==> config.mk <==
export PLATFORM = ihp-sg13g2
export DESIGN_NAME = panel_command_sequencer
export DESIGN_NICKNAME = d
export VERILOG_FILES = /design/src/rtl/panel_pkg.sv /design/src/rtl/panel_timeout_counter.sv /design/src/rtl/panel_command_sequencer.sv
export SDC_FILE = /design/constraint.sdc
export NUM_CORES = 1
export LEC_CHECK = 0
export BUFFER_PORTS_ARGS = -buffer_cell sg13g2_buf_4
export CORE_AREA = 24 24 87 90
export DETAILED_ROUTE_END_ITERATION = 12
export DIE_AREA = 0 0 111 114
export GPL_TIMING_DRIVEN = 0
export PLACE_DENSITY = 0.58
export SYNTH_ARGS = -nofsm -noshare
export SYNTH_HDL_FRONTEND = slang
export SYNTH_SLANG_ARGS = --single-unit
==> constraint.sdc <==
create_clock -name clock -period 1.9 [get_ports clock]
set_input_delay 0.095 -clock clock [delete_from_list [all_inputs] [get_ports clock]]
set_output_delay 0.095 -clock clock [all_outputs]
set_load 0.005 [all_outputs]
==> src/rtl/panel_pkg.sv <==
// -----------------------------------------------------------------------------
// panel_pkg
//   Shared definitions for the MACH64 front-panel command sequencer:
//   FSM state encodings, command codes placed on cmdCode, button index
//   constants, and a helper that picks the highest-priority pending button.
// -----------------------------------------------------------------------------
package panel_pkg;

  localparam int NUM_BTN = 3;
  localparam int TMR_W   = 16;

  typedef enum logic [1:0] {
    ST_IDLE  = 2'b00,
    ST_ACK   = 2'b01,
    ST_ISSUE = 2'b10
  } state_e;

  localparam logic [1:0] CMD_STEP    = 2'b00;
  localparam logic [1:0] CMD_RUN     = 2'b01;
  localparam logic [1:0] CMD_HALT    = 2'b10;
  localparam logic [1:0] CMD_DEPOSIT = 2'b11;

  localparam logic [1:0] BTN_RUN     = 2'd0;
  localparam logic [1:0] BTN_STEP    = 2'd1;
  localparam logic [1:0] BTN_DEPOSIT = 2'd2;

  // Lowest set index wins; caller guarantees at least one bit is set.
  function automatic logic [1:0] lowest_set(input logic [NUM_BTN-1:0] v);
    logic [1:0] idx;
    if (v[0])      idx = BTN_RUN;
    else if (v[1]) idx = BTN_STEP;
    else           idx = BTN_DEPOSIT;
    return idx;
  endfunction

endpackage

==> src/rtl/panel_timeout_counter.sv <==
// -----------------------------------------------------------------------------
// panel_timeout_counter
//   Load/enable down-counter. Holds at zero; 'expired' is high whenever the
//   count is zero.
// Ports:
//   clock        in   clock, all logic on posedge
//   reset        in   synchronous active-high reset
//   load_i       in   load load_value_i (has priority over enable)
//   enable_i     in   decrement while non-zero
//   load_value_i in   WIDTH-bit reload value
//   expired      out  count has reached zero
// -----------------------------------------------------------------------------
module panel_timeout_counter #(
  parameter int WIDTH = 16
) (
  input  logic             clock,
  input  logic             reset,
  input  logic             load_i,
  input  logic             enable_i,
  input  logic [WIDTH-1:0] load_value_i,
  output logic             expired
);

  logic [WIDTH-1:0] count_q, count_d;

  always_comb begin
    count_d = count_q;
    if (load_i)
      count_d = load_value_i;
    else if (enable_i && (count_q != '0))
      count_d = count_q - 1'b1;
  end

  always_ff @(posedge clock) begin
    if (reset) count_q <= '0;
    else       count_q <= count_d;
  end

  assign expired = (count_q == '0);

endmodule

==> src/rtl/panel_command_sequencer.sv <==
// -----------------------------------------------------------------------------
// panel_command_sequencer
//   Services wasPressed flags from three panel button detectors, returns a
//   one-cycle one-hot ackPress, and turns each press into one valid/ready
//   command transfer to the CPU control unit. Owns the run/halt mode bit.
//
//   Optional feature macro: PANEL_TIMEOUT_EN
//     defined   : a command left in ISSUE for TIMEOUT_CYCLES cycles without
//                 acceptance is abandoned and sticky timeoutErr is set.
//     undefined : ISSUE waits indefinitely, timeoutErr is tied low.
//
// Ports:
//   clock       in   single clock
//   reset       in   synchronous active-high reset
//   wasPressed  in   [2:0] pressed flags (0 RUN/HALT, 1 STEP, 2 DEPOSIT)
//   switches    in   [DATA_WIDTH-1:0] panel data switches
//   ackPress    out  [2:0] one-hot acknowledge to the serviced detector
//   cmdValid    out  command offered to the CPU
//   cmdCode     out  [1:0] 00 STEP, 01 RUN, 10 HALT, 11 DEPOSIT
//   cmdData     out  [DATA_WIDTH-1:0] latched switches for DEPOSIT, else 0
//   cmdReady    in   CPU accepts the command
//   runMode     out  1 = CPU running
//   timeoutErr  out  sticky: a command was abandoned
// -----------------------------------------------------------------------------
module panel_command_sequencer
  import panel_pkg::*;
#(
  parameter int DATA_WIDTH     = 8,
  parameter int TIMEOUT_CYCLES = 255
) (
  input  logic                  clock,
  input  logic                  reset,
  input  logic [NUM_BTN-1:0]    wasPressed,
  input  logic [DATA_WIDTH-1:0] switches,
  output logic [NUM_BTN-1:0]    ackPress,
  output logic                  cmdValid,
  output logic [1:0]            cmdCode,
  output logic [DATA_WIDTH-1:0] cmdData,
  input  logic                  cmdReady,
  output logic                  runMode,
  output logic                  timeoutErr
);

  if ((TIMEOUT_CYCLES < 1) || (TIMEOUT_CYCLES > 65535)) begin : g_bad_timeout
    $error("TIMEOUT_CYCLES out of range 1..65535");
  end

  state_e                state_q, state_d;
  logic [1:0]            sel_q, sel_d;
  logic [1:0]            code_q, code_d;
  logic [DATA_WIDTH-1:0] data_q, data_d;
  logic                  run_mode_q, run_mode_d;
  logic                  timeout_hit;
  logic                  accept;
  logic [NUM_BTN-1:0]    sel_onehot;

  // Transfer completes on any edge where ISSUE sees cmdReady.
  assign accept = (state_q == ST_ISSUE) && cmdReady;

`ifdef PANEL_TIMEOUT_EN
  logic timeout_err_q, timeout_err_d;

  // Loaded while in ACK so the first ISSUE cycle sees TIMEOUT_CYCLES-1;
  // expiry therefore lands on the TIMEOUT_CYCLES-th ISSUE cycle.
  panel_timeout_counter #(
    .WIDTH (TMR_W)
  ) u_timeout (
    .clock        (clock),
    .reset        (reset),
    .load_i       (state_q == ST_ACK),
    .enable_i     (state_q == ST_ISSUE),
    .load_value_i (TMR_W'(TIMEOUT_CYCLES - 1)),
    .expired      (timeout_hit)
  );

  // Acceptance wins over a coincident timeout.
  always_comb begin
    timeout_err_d = timeout_err_q;
    if ((state_q == ST_ISSUE) && !cmdReady && timeout_hit)
      timeout_err_d = 1'b1;
  end

  always_ff @(posedge clock) begin
    if (reset) timeout_err_q <= 1'b0;
    else       timeout_err_q <= timeout_err_d;
  end

  assign timeoutErr = timeout_err_q;
`else
  assign timeout_hit = 1'b0;
  assign timeoutErr  = 1'b0;
`endif

  // ---------------------------------------------------------------------------
  // FSM: state register
  // ---------------------------------------------------------------------------
  always_ff @(posedge clock) begin
    if (reset) state_q <= ST_IDLE;
    else       state_q <= state_d;
  end

  // ---------------------------------------------------------------------------
  // FSM: next-state logic
  // ---------------------------------------------------------------------------
  always_comb begin
    state_d = ST_IDLE;
    case (state_q)
      ST_IDLE:  state_d = (|wasPressed) ? ST_ACK : ST_IDLE;
      // A STEP while running is acknowledged but never issued.
      ST_ACK:   state_d = ((sel_q == BTN_STEP) && run_mode_q) ? ST_IDLE : ST_ISSUE;
      ST_ISSUE: state_d = (cmdReady || timeout_hit) ? ST_IDLE : ST_ISSUE;
      default:  state_d = ST_IDLE;
    endcase
  end

  // ---------------------------------------------------------------------------
  // FSM: outputs
  // ---------------------------------------------------------------------------
  for (genvar gi = 0; gi < NUM_BTN; gi++) begin : g_sel_dec
    assign sel_onehot[gi] = (sel_q == 2'(gi));
  end

  always_comb begin
    ackPress = '0;
    cmdValid = 1'b0;
    case (state_q)
      ST_ACK:   ackPress = sel_onehot;
      ST_ISSUE: cmdValid = 1'b1;
      default: ;
    endcase
  end

  assign cmdCode = code_q;
  assign cmdData = data_q;
  assign runMode = run_mode_q;

  // ---------------------------------------------------------------------------
  // Command latch and run/halt mode
  // ---------------------------------------------------------------------------
  always_comb begin
    sel_d  = sel_q;
    code_d = code_q;
    data_d = data_q;
    if ((state_q == ST_IDLE) && (|wasPressed)) begin
      sel_d  = lowest_set(wasPressed);
      data_d = '0;
      case (lowest_set(wasPressed))
        BTN_RUN:  code_d = run_mode_q ? CMD_HALT : CMD_RUN;
        BTN_STEP: code_d = CMD_STEP;
        default: begin
          code_d = CMD_DEPOSIT;
          data_d = switches;
        end
      endcase
    end
  end

  always_comb begin
    run_mode_d = run_mode_q;
    if (accept) begin
      if (code_q == CMD_RUN)       run_mode_d = 1'b1;
      else if (code_q == CMD_HALT) run_mode_d = 1'b0;
    end
  end

  always_ff @(posedge clock) begin
    if (reset) begin
      sel_q      <= BTN_RUN;
      code_q     <= CMD_STEP;
      data_q     <= '0;
      run_mode_q <= 1'b0;
    end else begin
      sel_q      <= sel_d;
      code_q     <= code_d;
      data_q     <= data_d;
      run_mode_q <= run_mode_d;
    end
  end

endmodule

Word-level counts from Yosys, hierarchy flattened
Index checks and enable logic that the tools add are counted.

operators by class
  add/subtract/negate cells = 0
  $mul = 0
  div/mod/pow operators = 0
  magnitude comparators = 0
  eq/ne operators = 7
  shift operators = 0
  mux-type cells = 14
  bitwise operators = 0
  reductions and logical operators = 10

operators by type and width
  cell                count
  $mux 2              6
  $eq 2x1->1 const B  4
  $mux 8              1
  $eq 2x2->1 const B  3
  $logic_not 2->1     3
  $pmux 2 s3          1
  $mux 1              4
  $pmux 2 s2          1
  $logic_and 1x1->1   3
  $mux 3              1
  $reduce_or 3->1     1
  $reduce_and 2->1    1
  $reduce_bool 2->1   1
  $reduce_or 2->1     1

word-level totals
  register bits = 15
  latch bits = 0
  bits in writable memories = 0
  bits in read-only memories = 0
  input bits = 14
  output and inout port bits = 16
  logic and storage cells = 36
  memories = 0

Depth between registers and ports, before layout
Gate-level depths: netlist (run 1).

  depth in word-level cells = 6
  mapped depth = 5

Least setup slack after synthesis (run 1)
OpenSTA, ideal clock, no wires.

  path type = reg-to-reg
  start = reg state_q[1]
  end = reg code_q[1], in the netlist cmdCode[1]
  data arrival time = 0.680 ns
  path slack = 1.082 ns
  stages on the path, launching flop included = 5
  buffers on the path = 1
  clock period less this slack = 0.818 ns
  cells stage by stage = dfrbpq_1 -> nor2_1 -> o21ai_1 -> buf_4 -> a221oi_1

between the ends
  cells in the longest elaborated chain, start to end = 2

ends and longest elaborated chain
  item                    line                            source
  from (decl)             panel_command_sequencer.sv:48   state_e state_q, state_d;
  from (signal assigned)  panel_command_sequencer.sv:99   else state_q <= state_d;
  $logic_not 2->1         panel_command_sequencer.sv:144  if ((state_q == ST_IDLE) && (|wasPressed)) begin
  $logic_and 1x1->1       panel_command_sequencer.sv:144
  to (signal assigned)    panel_command_sequencer.sv:174  code_q <= code_d;
  to (decl)               panel_command_sequencer.sv:50   logic [1:0] code_q, code_d;

Every way passes these cells.
A chain may end at the register's enable or synchronous reset.

Worst setup path after layout (run 1)
  start = reg state_q[0]
  end = reg code_q[0], in the netlist cmdCode[0]

The elaborated chain is that of the path after synthesis.

==> flow_summary.yaml, run 1 <==
outcome:
  outcome: "finished clean"
timing:
  rsz0062_at_grt: "no"
  worst_slew_pin_slew_ns: 0.197
  slew_violations: 0
  fin_setup_tns_ns: 0
  fin_crit_ns: 1.12
  setup_violations: 0
  hold-worst-slack_ns: 0.0557
  post-route-period-util_pct: 58.8
  max_freq_mhz: 895
  drv_fanout: 0
  fin_skew_ns: 0.00436
  relSlewSlack_pct: 92.1
  hold_viol: 0
clock_network:
  cts_tree: "built"
  root_buffer: "buf_2"
  post_cts_resized: 0
  postCtsSetupRepairBufs: 0
  cts_hold_buf: 0
  clk_pin_slew_ns: 0.05
  h-tree-depth: 2
  clock_sinks: 15
  clk_latency_ns: 0.19
  cts_made_buffers: 5
  cts_max_path_buffers: 2
routing:
  dr.pass1.iters: 4
  routedWlPerCell_um: 24.5
  drtIter0Drc: 21
  via_count: 604
  viasPerCell: 4.95
  wirelength_um: 2990
  antenna_left: 0
  drc_errors: 0
grt:
  track_usage_pct: 3.56
  antenna_found_initial: 0
  grt_pass1_vias: 643
  grt_max_degree: 9
  grt_pass1_wl_um: 4540
  overflow: 0
worst_setup_path:
  critPathMaxStageDelay_ns: 0.23
  worstPathArrival_ns: 1.16
  end_kind: "flip-flop"
  required_ns: 1.95
  worst_path_max_delay_cell: "dfrbpq_1"
  startpoint_type: "flip-flop"
  crit_fanout: 8
  critPathKind: "flip-flop to flip-flop"
  worstPathCellList: "nor2_1, o21ai_1, buf_4, buf_1, a221oi_1"
final_layout:
  utilization_pct: 48.3
  seqCellArea_sq_um: 735
  antenna_cells: 0
  multiInputGateArea_sq_um: 455
  final_cells: 122
  nFillCells: 225
  area_growth_pct: 46.2
  design_area_sq_um: 1840
  num-nets-final: 137
  most-common-layout-cells: "29 x buf_4, 15 x dfrbpq_1, 15 x tiehi"
  drive_gt1_share_pct: 28.7
  layout_commonest_cell: "buf_4"
die:
  die_width_um: 111
  dieArea_sq_um: 12700
  n_tap_cell: 0
  core_area_sq_um: 3800
  io_pins: 30
  start_util_pct: 33.0
  die_h_um: 114
  std_cell_rows: 16
synth:
  synth_cells: 71
  avgSynthCellArea_sq_um: 17.7
  netlist_area_sq_um: 1260
  yosysWarnings: 1
  synth_cell_types: 19
  seq_area_frac_synth_pct: 58.5
  ys_ff_latch: 15
power:
  p_per_area_nw_per_um2: 365
  ir_drop_uv: 1590
  leakagePower_uw: 0.134
placed_design:
  io_buffers: 28
  place_inst: 116
  dp_hpwl_um: 2460
  dpl_cell_area_sq_um: 1790
  gp_congestion: 0.529
run:
  drv_cap: 0
hold_path:
  min_path_type: "primary input to flip-flop"
## synth_stat cells
cell type	count	area [sq um]
a21o_1	2	25.4
a21oi_1	3	27.2
a221oi_1	2	29.0
a22oi_1	9	97.6
and2_1	1	9.07
buf_1	2	14.5
buf_4	1	14.5
dfrbpq_1	15	735
inv_1	4	21.8
nand2b_1	4	36.3
nand3b_1	1	12.7
nor2_1	12	87.1
nor2b_1	5	45.4
nor3_1	2	18.1
nor4_2	1	21.8
o21ai_1	4	36.3
or2_1	1	9.07
tiehi	1	7.26
tielo	1	7.26
## per-layer routing
| metal | track usage (%) | routed length [um] | part of all wire [%] | vias to the layer above |
|---|---|---|---|---|
| Metal1 | - | - | - | 345 |
| Metal2 | 7.79 | 1400 | 47 | 255 |
| Metal3 | 6.56 | 1580 | 53 | 4 |
| Metal4 | 0 | 13 | 0.43 | 0 |
| Metal5 | 0 | 0 | 0 | - |
## report_power, final
group	internal [uW]	switching [uW]
clock	53.5	71.3
combinational	48.1	39.0
sequential	447	10.7
total	549	121
## sequential cells by signal (all words and copies together) (netlist names)
signal   cells
state_q      2
runMode      1
cmdCode      2
cmdData      8
sel_q        2
## per-stage QoR
stage	setup WS (ns)	total power, uW
floorplan	1.08	502
global placement	0.920	548
detailed placement	0.776	552
CTS	0.757	677
global route	0.646	704
finish	0.783	670
## path summary, 6_finish.rpt
kind	slack [ns]	cells past startpoint	endpoint	from
setup / recovery	0.78	5	cmdCode[0]	state_q[0]
hold / removal	0.06	2	state_q[1]	reset
setup reg to reg	0.78	5	cmdCode[0]	state_q[0]
hold reg to reg	0.33	2	cmdCode[1]	cmdCode[1]
## worst max-delay path: cells and delay by family (launching register included)
| kind | cells | cell delay (ns) |
|---|---|---|
| AO/OA/AOI/OAI | 2 | 0.30 |
| buffers and inverters | 2 | 0.27 |
| flip-flops | 1 | 0.23 |
| AND/OR/NAND/NOR | 1 | 0.19 |
## area by class of cell
type / instances / area share [%]
Buffer: 3 / 1.58
Clock buffer: 5 / 2.47
Clock inverter: 1 / 0.296
Inverter: 4 / 1.19
Multi-Input combinational cell: 47 / 24.8
Sequential cell: 15 / 40.0
Tie cell: 16 / 6.32
Timing Repair Buffer: 31 / 23.3
## logic make-up (layout without fill, tap and decap cells)
logic type | count (synthesis) | after routing | synth area share [%]
and+or+nand+nor | 27 | 27 | 19.1
AOI/OAI and AO/OA | 20 | 20 | 17.2
DFF | 15 | 15 | 58.5
other | 2 | 16 | 1.16
buffers and inverters | 7 | 44 | 4.05
No activity file was read; power rests on OpenSTA's default activity.
==> run 2: changes to the inputs <==
PLACE_DENSITY = 0.61   (was 0.58)
clock period = 1 ns   (was 1.9 ns; I/O delays follow)
==> flow_summary.yaml, run 2 (synthesis results as in run 1) <==
grt:
  gr-usage-metal2_pct: 7.87
  metal4_usage_pct: 0
  grt_pass1_vias: 696
  overflow: 0
  grt_max_degree: 9
  busiest_layer: "Metal2"
  track_usage_pct: 3.58
  antenna_found_initial: 0
  grt_pass1_wl_um: 4570
  metal3_usage_pct: 6.59
timing:
  post-route-period-util_pct: 91.3
  max_freq_mhz: 1100
  worst_slew_pin_slew_ns: 0.171
  rsz0062_at_grt: "no"
  slew_violations: 0
  drv_fanout: 0
  relSlewSlack_pct: 93.2
  setup_violations: 0
  fin_crit_ns: 0.913
  hold_viol: 0
  fin_skew_ns: 0.00697
  fin_setup_tns_ns: 0
clock_network:
  root_buffer: "buf_2"
  cts_tree: "built"
  cts_made_buffers: 5
  clk_latency_ns: 0.18
  clk_pin_slew_ns: 0.05
  clock_sinks: 15
  h-tree-depth: 2
  cts_max_path_buffers: 2
power:
  p_per_area_nw_per_um2: 689
  leakagePower_uw: 0.133
  ir_drop_uv: 6340
routing:
  routedWlPerCell_um: 23.8
  drtIter0Drc: 43
  wirelength_um: 2950
  antenna_left: 0
  drc_errors: 0
  dr.pass1.iters: 4
  viasPerCell: 5.07
  via_count: 629
placed_design:
  place_inst: 116
  dp_hpwl_um: 2470
  gp_congestion: 0.530
  io_buffers: 28
  dpl_cell_area_sq_um: 1790
worst_setup_path:
  worst_path_max_delay_cell: "dfrbpq_2"
  worstPathArrival_ns: 0.98
  startpoint_type: "flip-flop"
  end_kind: "flip-flop"
  critPathMaxStageDelay_ns: 0.22
  crit_fanout: 8
  critPathKind: "flip-flop to flip-flop"
  required_ns: 1.06
  worstPathCellList: "nor2_2, o21ai_1, buf_4, buf_2, a22oi_1, nor2_1"
die:
  std_cell_rows: 16
  dieArea_sq_um: 12700
  io_pins: 30
  n_tap_cell: 0
  die_width_um: 111
  die_h_um: 114
  start_util_pct: 33.0
  core_area_sq_um: 3800
final_layout:
  design_area_sq_um: 1860
  utilization_pct: 49.0
  area_growth_pct: 48.3
  final_cells: 124
  drive_gt1_share_pct: 32.3
  layout_commonest_cell: "buf_4"
  antenna_cells: 0
  num-nets-final: 139
  largest_reg_flops: 8
  most-common-layout-cells: "29 x buf_4, 15 x tiehi, 13 x dfrbpq_1"
outcome:
  outcome: "finished clean"
run:
  drv_cap: 0
hold_path:
  min_path_type: "primary input to flip-flop"
-- run 2: power breakdown --
group | internal, uW | switching, uW
logic | 97.5 | 77.2
registers | 852 | 21.1
clock network | 102 | 133
total | 1050 | 232
-- run 2: stage by stage --
stage	setup slack, ns	power, uW	hold slack [ns]
after floorplan	0.182	953	0.103
after global placement	0.0348	1040	0.208
after detailed placement	-0.145	1050	0.213
after CTS	0.0186	1290	0.0103
after global routing	0.0338	1340	0.00419
final	0.0870	1280	0.0178
-- run 2: final timing paths --
check,to,slack [ns],start,cells after the start
min,cmdData[0],0.02,reset,2
max,cmdData[4],0.09,state_q[1],6
max reg2reg,cmdData[4],0.09,state_q[1],6
min reg2reg,cmdData[5],0.33,cmdData[5],2
-- run 2: worst max-delay path, delay by kind of cell, from the launching register on --
family	cells	cell delay (ns)
flops	1	0.22
compound gates	2	0.21
buf+inv	2	0.21
simple gates	2	0.16
-- run 2: area by class of cell --
| cell class | instances | area [sq um] |
|---|---|---|
| fillers | 228 | 1940 |
| flip-flops and latches | 15 | 738 |
| multi-input cells | 47 | 459 |
| repair buffers | 33 | 446 |
| tie cells | 16 | 116 |
| clock buffers | 5 | 45.4 |
| plain buffers | 3 | 29.0 |
| inverters | 4 | 21.8 |
| clock inverters | 1 | 5.44 |
-- run 2: repair_timing --
item | 4_1_cts | 5_1_grt
resized for setup | 4 | 1
setup buffers | 1 | 1
endpoints found under the setup margin | 9 | 10
cloned | 0 | 0
hold buffers | 0 | 0
-- run 2: layer usage --
| metal | vias to the layer above | wire [um] |
|---|---|---|
| Metal1 | 347 | - |
| Metal4 | 0 | 13 |
| Metal2 | 276 | 1350 |
| Metal3 | 6 | 1590 |
| Metal5 | - | 0 |
==> run 3: changes to the inputs <==
==> constraint.sdc (replaced) <==
create_clock -name clock -period 1 [get_ports clock]
set_input_delay 0.3 -clock clock [delete_from_list [all_inputs] [get_ports clock]]
set_output_delay 0.3 -clock clock [all_outputs]
set_load 0.005 [all_outputs]
==> flow_summary.yaml, run 3 (synthesis results as in run 1) <==
clock_network:
  cts_tree: "built"
  clk_pin_slew_ns: 0.05
  cts_max_path_buffers: 2
  clk_latency_ns: 0.18
  cts_hold_buf: 0
  clock_sinks: 15
  root_buffer: "buf_2"
  h-tree-depth: 2
  cts_made_buffers: 5
routing:
  antenna_left: 0
  drtIter0Drc: 38
  drc_errors: 0
  routedWlPerCell_um: 23.5
  dr.pass1.iters: 4
  wirelength_um: 3130
  viasPerCell: 5.08
  via_count: 675
grt:
  track_usage_pct: 3.67
  metal4_usage_pct: 0
  metal3_usage_pct: 6.62
  grt_pass1_vias: 711
  grt_max_degree: 9
  grt_pass1_wl_um: 4720
  antenna_found_initial: 0
  busiest_layer: "Metal2"
  gr-usage-metal2_pct: 8.25
  overflow: 0
die:
  die_h_um: 114
  io_pins: 30
  n_tap_cell: 0
  start_util_pct: 33.0
  die_width_um: 111
  std_cell_rows: 16
  dieArea_sq_um: 12700
  core_area_sq_um: 3800
final_layout:
  drive_gt1_share_pct: 36.1
  largest_reg_flops: 8
  layout_commonest_cell: "buf_4"
  num-nets-final: 148
  area_growth_pct: 57.5
  antenna_cells: 0
  nFillCells: 223
  most-common-layout-cells: "32 x buf_4, 15 x tiehi, 13 x buf_1"
  final_cells: 133
timing:
  relSlewSlack_pct: 92.8
  max_freq_mhz: 973
  fin_ws_ns: -0.0282
  drv_fanout: 0
  fin_setup_tns_ns: -0.0553
  fin_skew_ns: 0.00558
  setup_violations: 3
  worst_slew_pin_slew_ns: 0.180
  fin_crit_ns: 1.03
  hold_viol: 0
  slew_violations: 0
  post-route-period-util_pct: 103
  rsz0062_at_grt: "yes"
  hold-worst-slack_ns: 0.271
outcome:
  violations: "setup timing"
  outcome: "finished, violations left"
worst_setup_path:
  reg2reg_depth: 7
  required_ns: 0.70
  critPathLaunch: "state_q[1]"
  critical_path.endpoint: "ackPress[0]"
  startpoint_type: "flip-flop"
  worstPathCellList: "nand2b_2, nor3_2, buf_4"
  worst-path-stages: 3
  path_buf_inv: 1
  worstPathArrival_ns: 0.73
  worst_path_max_delay_cell: "dfrbpq_2"
  crit_fanout: 4
  rr_startpoint: "state_q[1]"
  critPathKind: "flip-flop to output port"
  crit_family: "simple AND/OR/NAND/NOR gates"
  rr_endpoint: "cmdCode[1]"
  end_kind: "output port"
  rrSetupSlack_ns: 0.05
  critPathMaxStageDelay_ns: 0.20
power:
  ir_drop_uv: 7220
  p_per_area_nw_per_um2: 664
  leakagePower_uw: 0.127
placed_design:
  dp_hpwl_um: 2470
  gp_congestion: 0.530
  io_buffers: 28
  place_inst: 116
  pre_cts_ws_ns: -0.350
run:
  drv_cap: 0
hold_path:
  min_path_type: "primary input to flip-flop"
==> run 3: cell types whose count changed in the layout (fill, tap and decap cells not counted), moves of 2 or more <==
cell and change:
nor3_1 -2, nor3_2 +2, nor2b_1 -3, buf_2 -2, buf_1 +8, nor2b_2 +3, buf_4 +3
==> run 3: final cells by class <==
cell class / count / area [sq um] / share of cell area (%)
Buffer: 3 / 29.0 / 1.47
Clock inverter: 1 / 5.44 / 0.275
Clock buffer: 5 / 45.4 / 2.29
Timing Repair Buffer: 42 / 530 / 26.8
Multi-Input combinational cell: 47 / 490 / 24.8
Sequential cell: 15 / 740 / 37.4
Tie cell: 16 / 116 / 5.87
Inverter: 4 / 21.8 / 1.10
==> run 3: per-stage QoR <==
step / total power, uW / cell area [sq um] / util, %
2_1_floorplan: 953 / 1360 / -
3_3_place_gp: 1040 / 1760 / 46.4
3_5_place_dp: 1050 / 1790 / 46.9
4_1_cts: 1310 / 1920 / 50.5
5_1_grt: 1370 / 1980 / 52.0
6_report: 1310 / 1980 / 52.0
==> run 3: how the worst min path moves through the flow <==
stage                          start         end  slack [ns]  depth (start not counted)
after floorplan           cmdCode[1]  cmdCode[1]        0.29                          2
after global placement    cmdData[3]  cmdData[3]        0.31                          2
after detailed placement  cmdData[5]  cmdData[5]        0.32                          2
after CTS                      reset  state_q[0]        0.26                          2
after global routing           reset  cmdCode[0]        0.25                          2
final                          reset  state_q[0]        0.27                          2
==> run 3: where the power goes <==
part,switching (uW),internal [uW]
Combinational,91.1,117
Sequential,18.3,852
Clock,132,102
==> run 3: repair_timing <==
item                       4_1_cts  5_1_grt
setup endpoints to repair       13       14
resized for setup                9        5
gates cloned                     0        0
setup buffers                    6        5
pin swaps                        1        4
==> run 3: layer usage <==
metal	up-vias	wire, um	part of all wire, %
Metal3	25	1650	53
Metal2	283	1380	44
Metal1	367	-	-
Metal5	-	0	0
Metal4	0	99	3.2
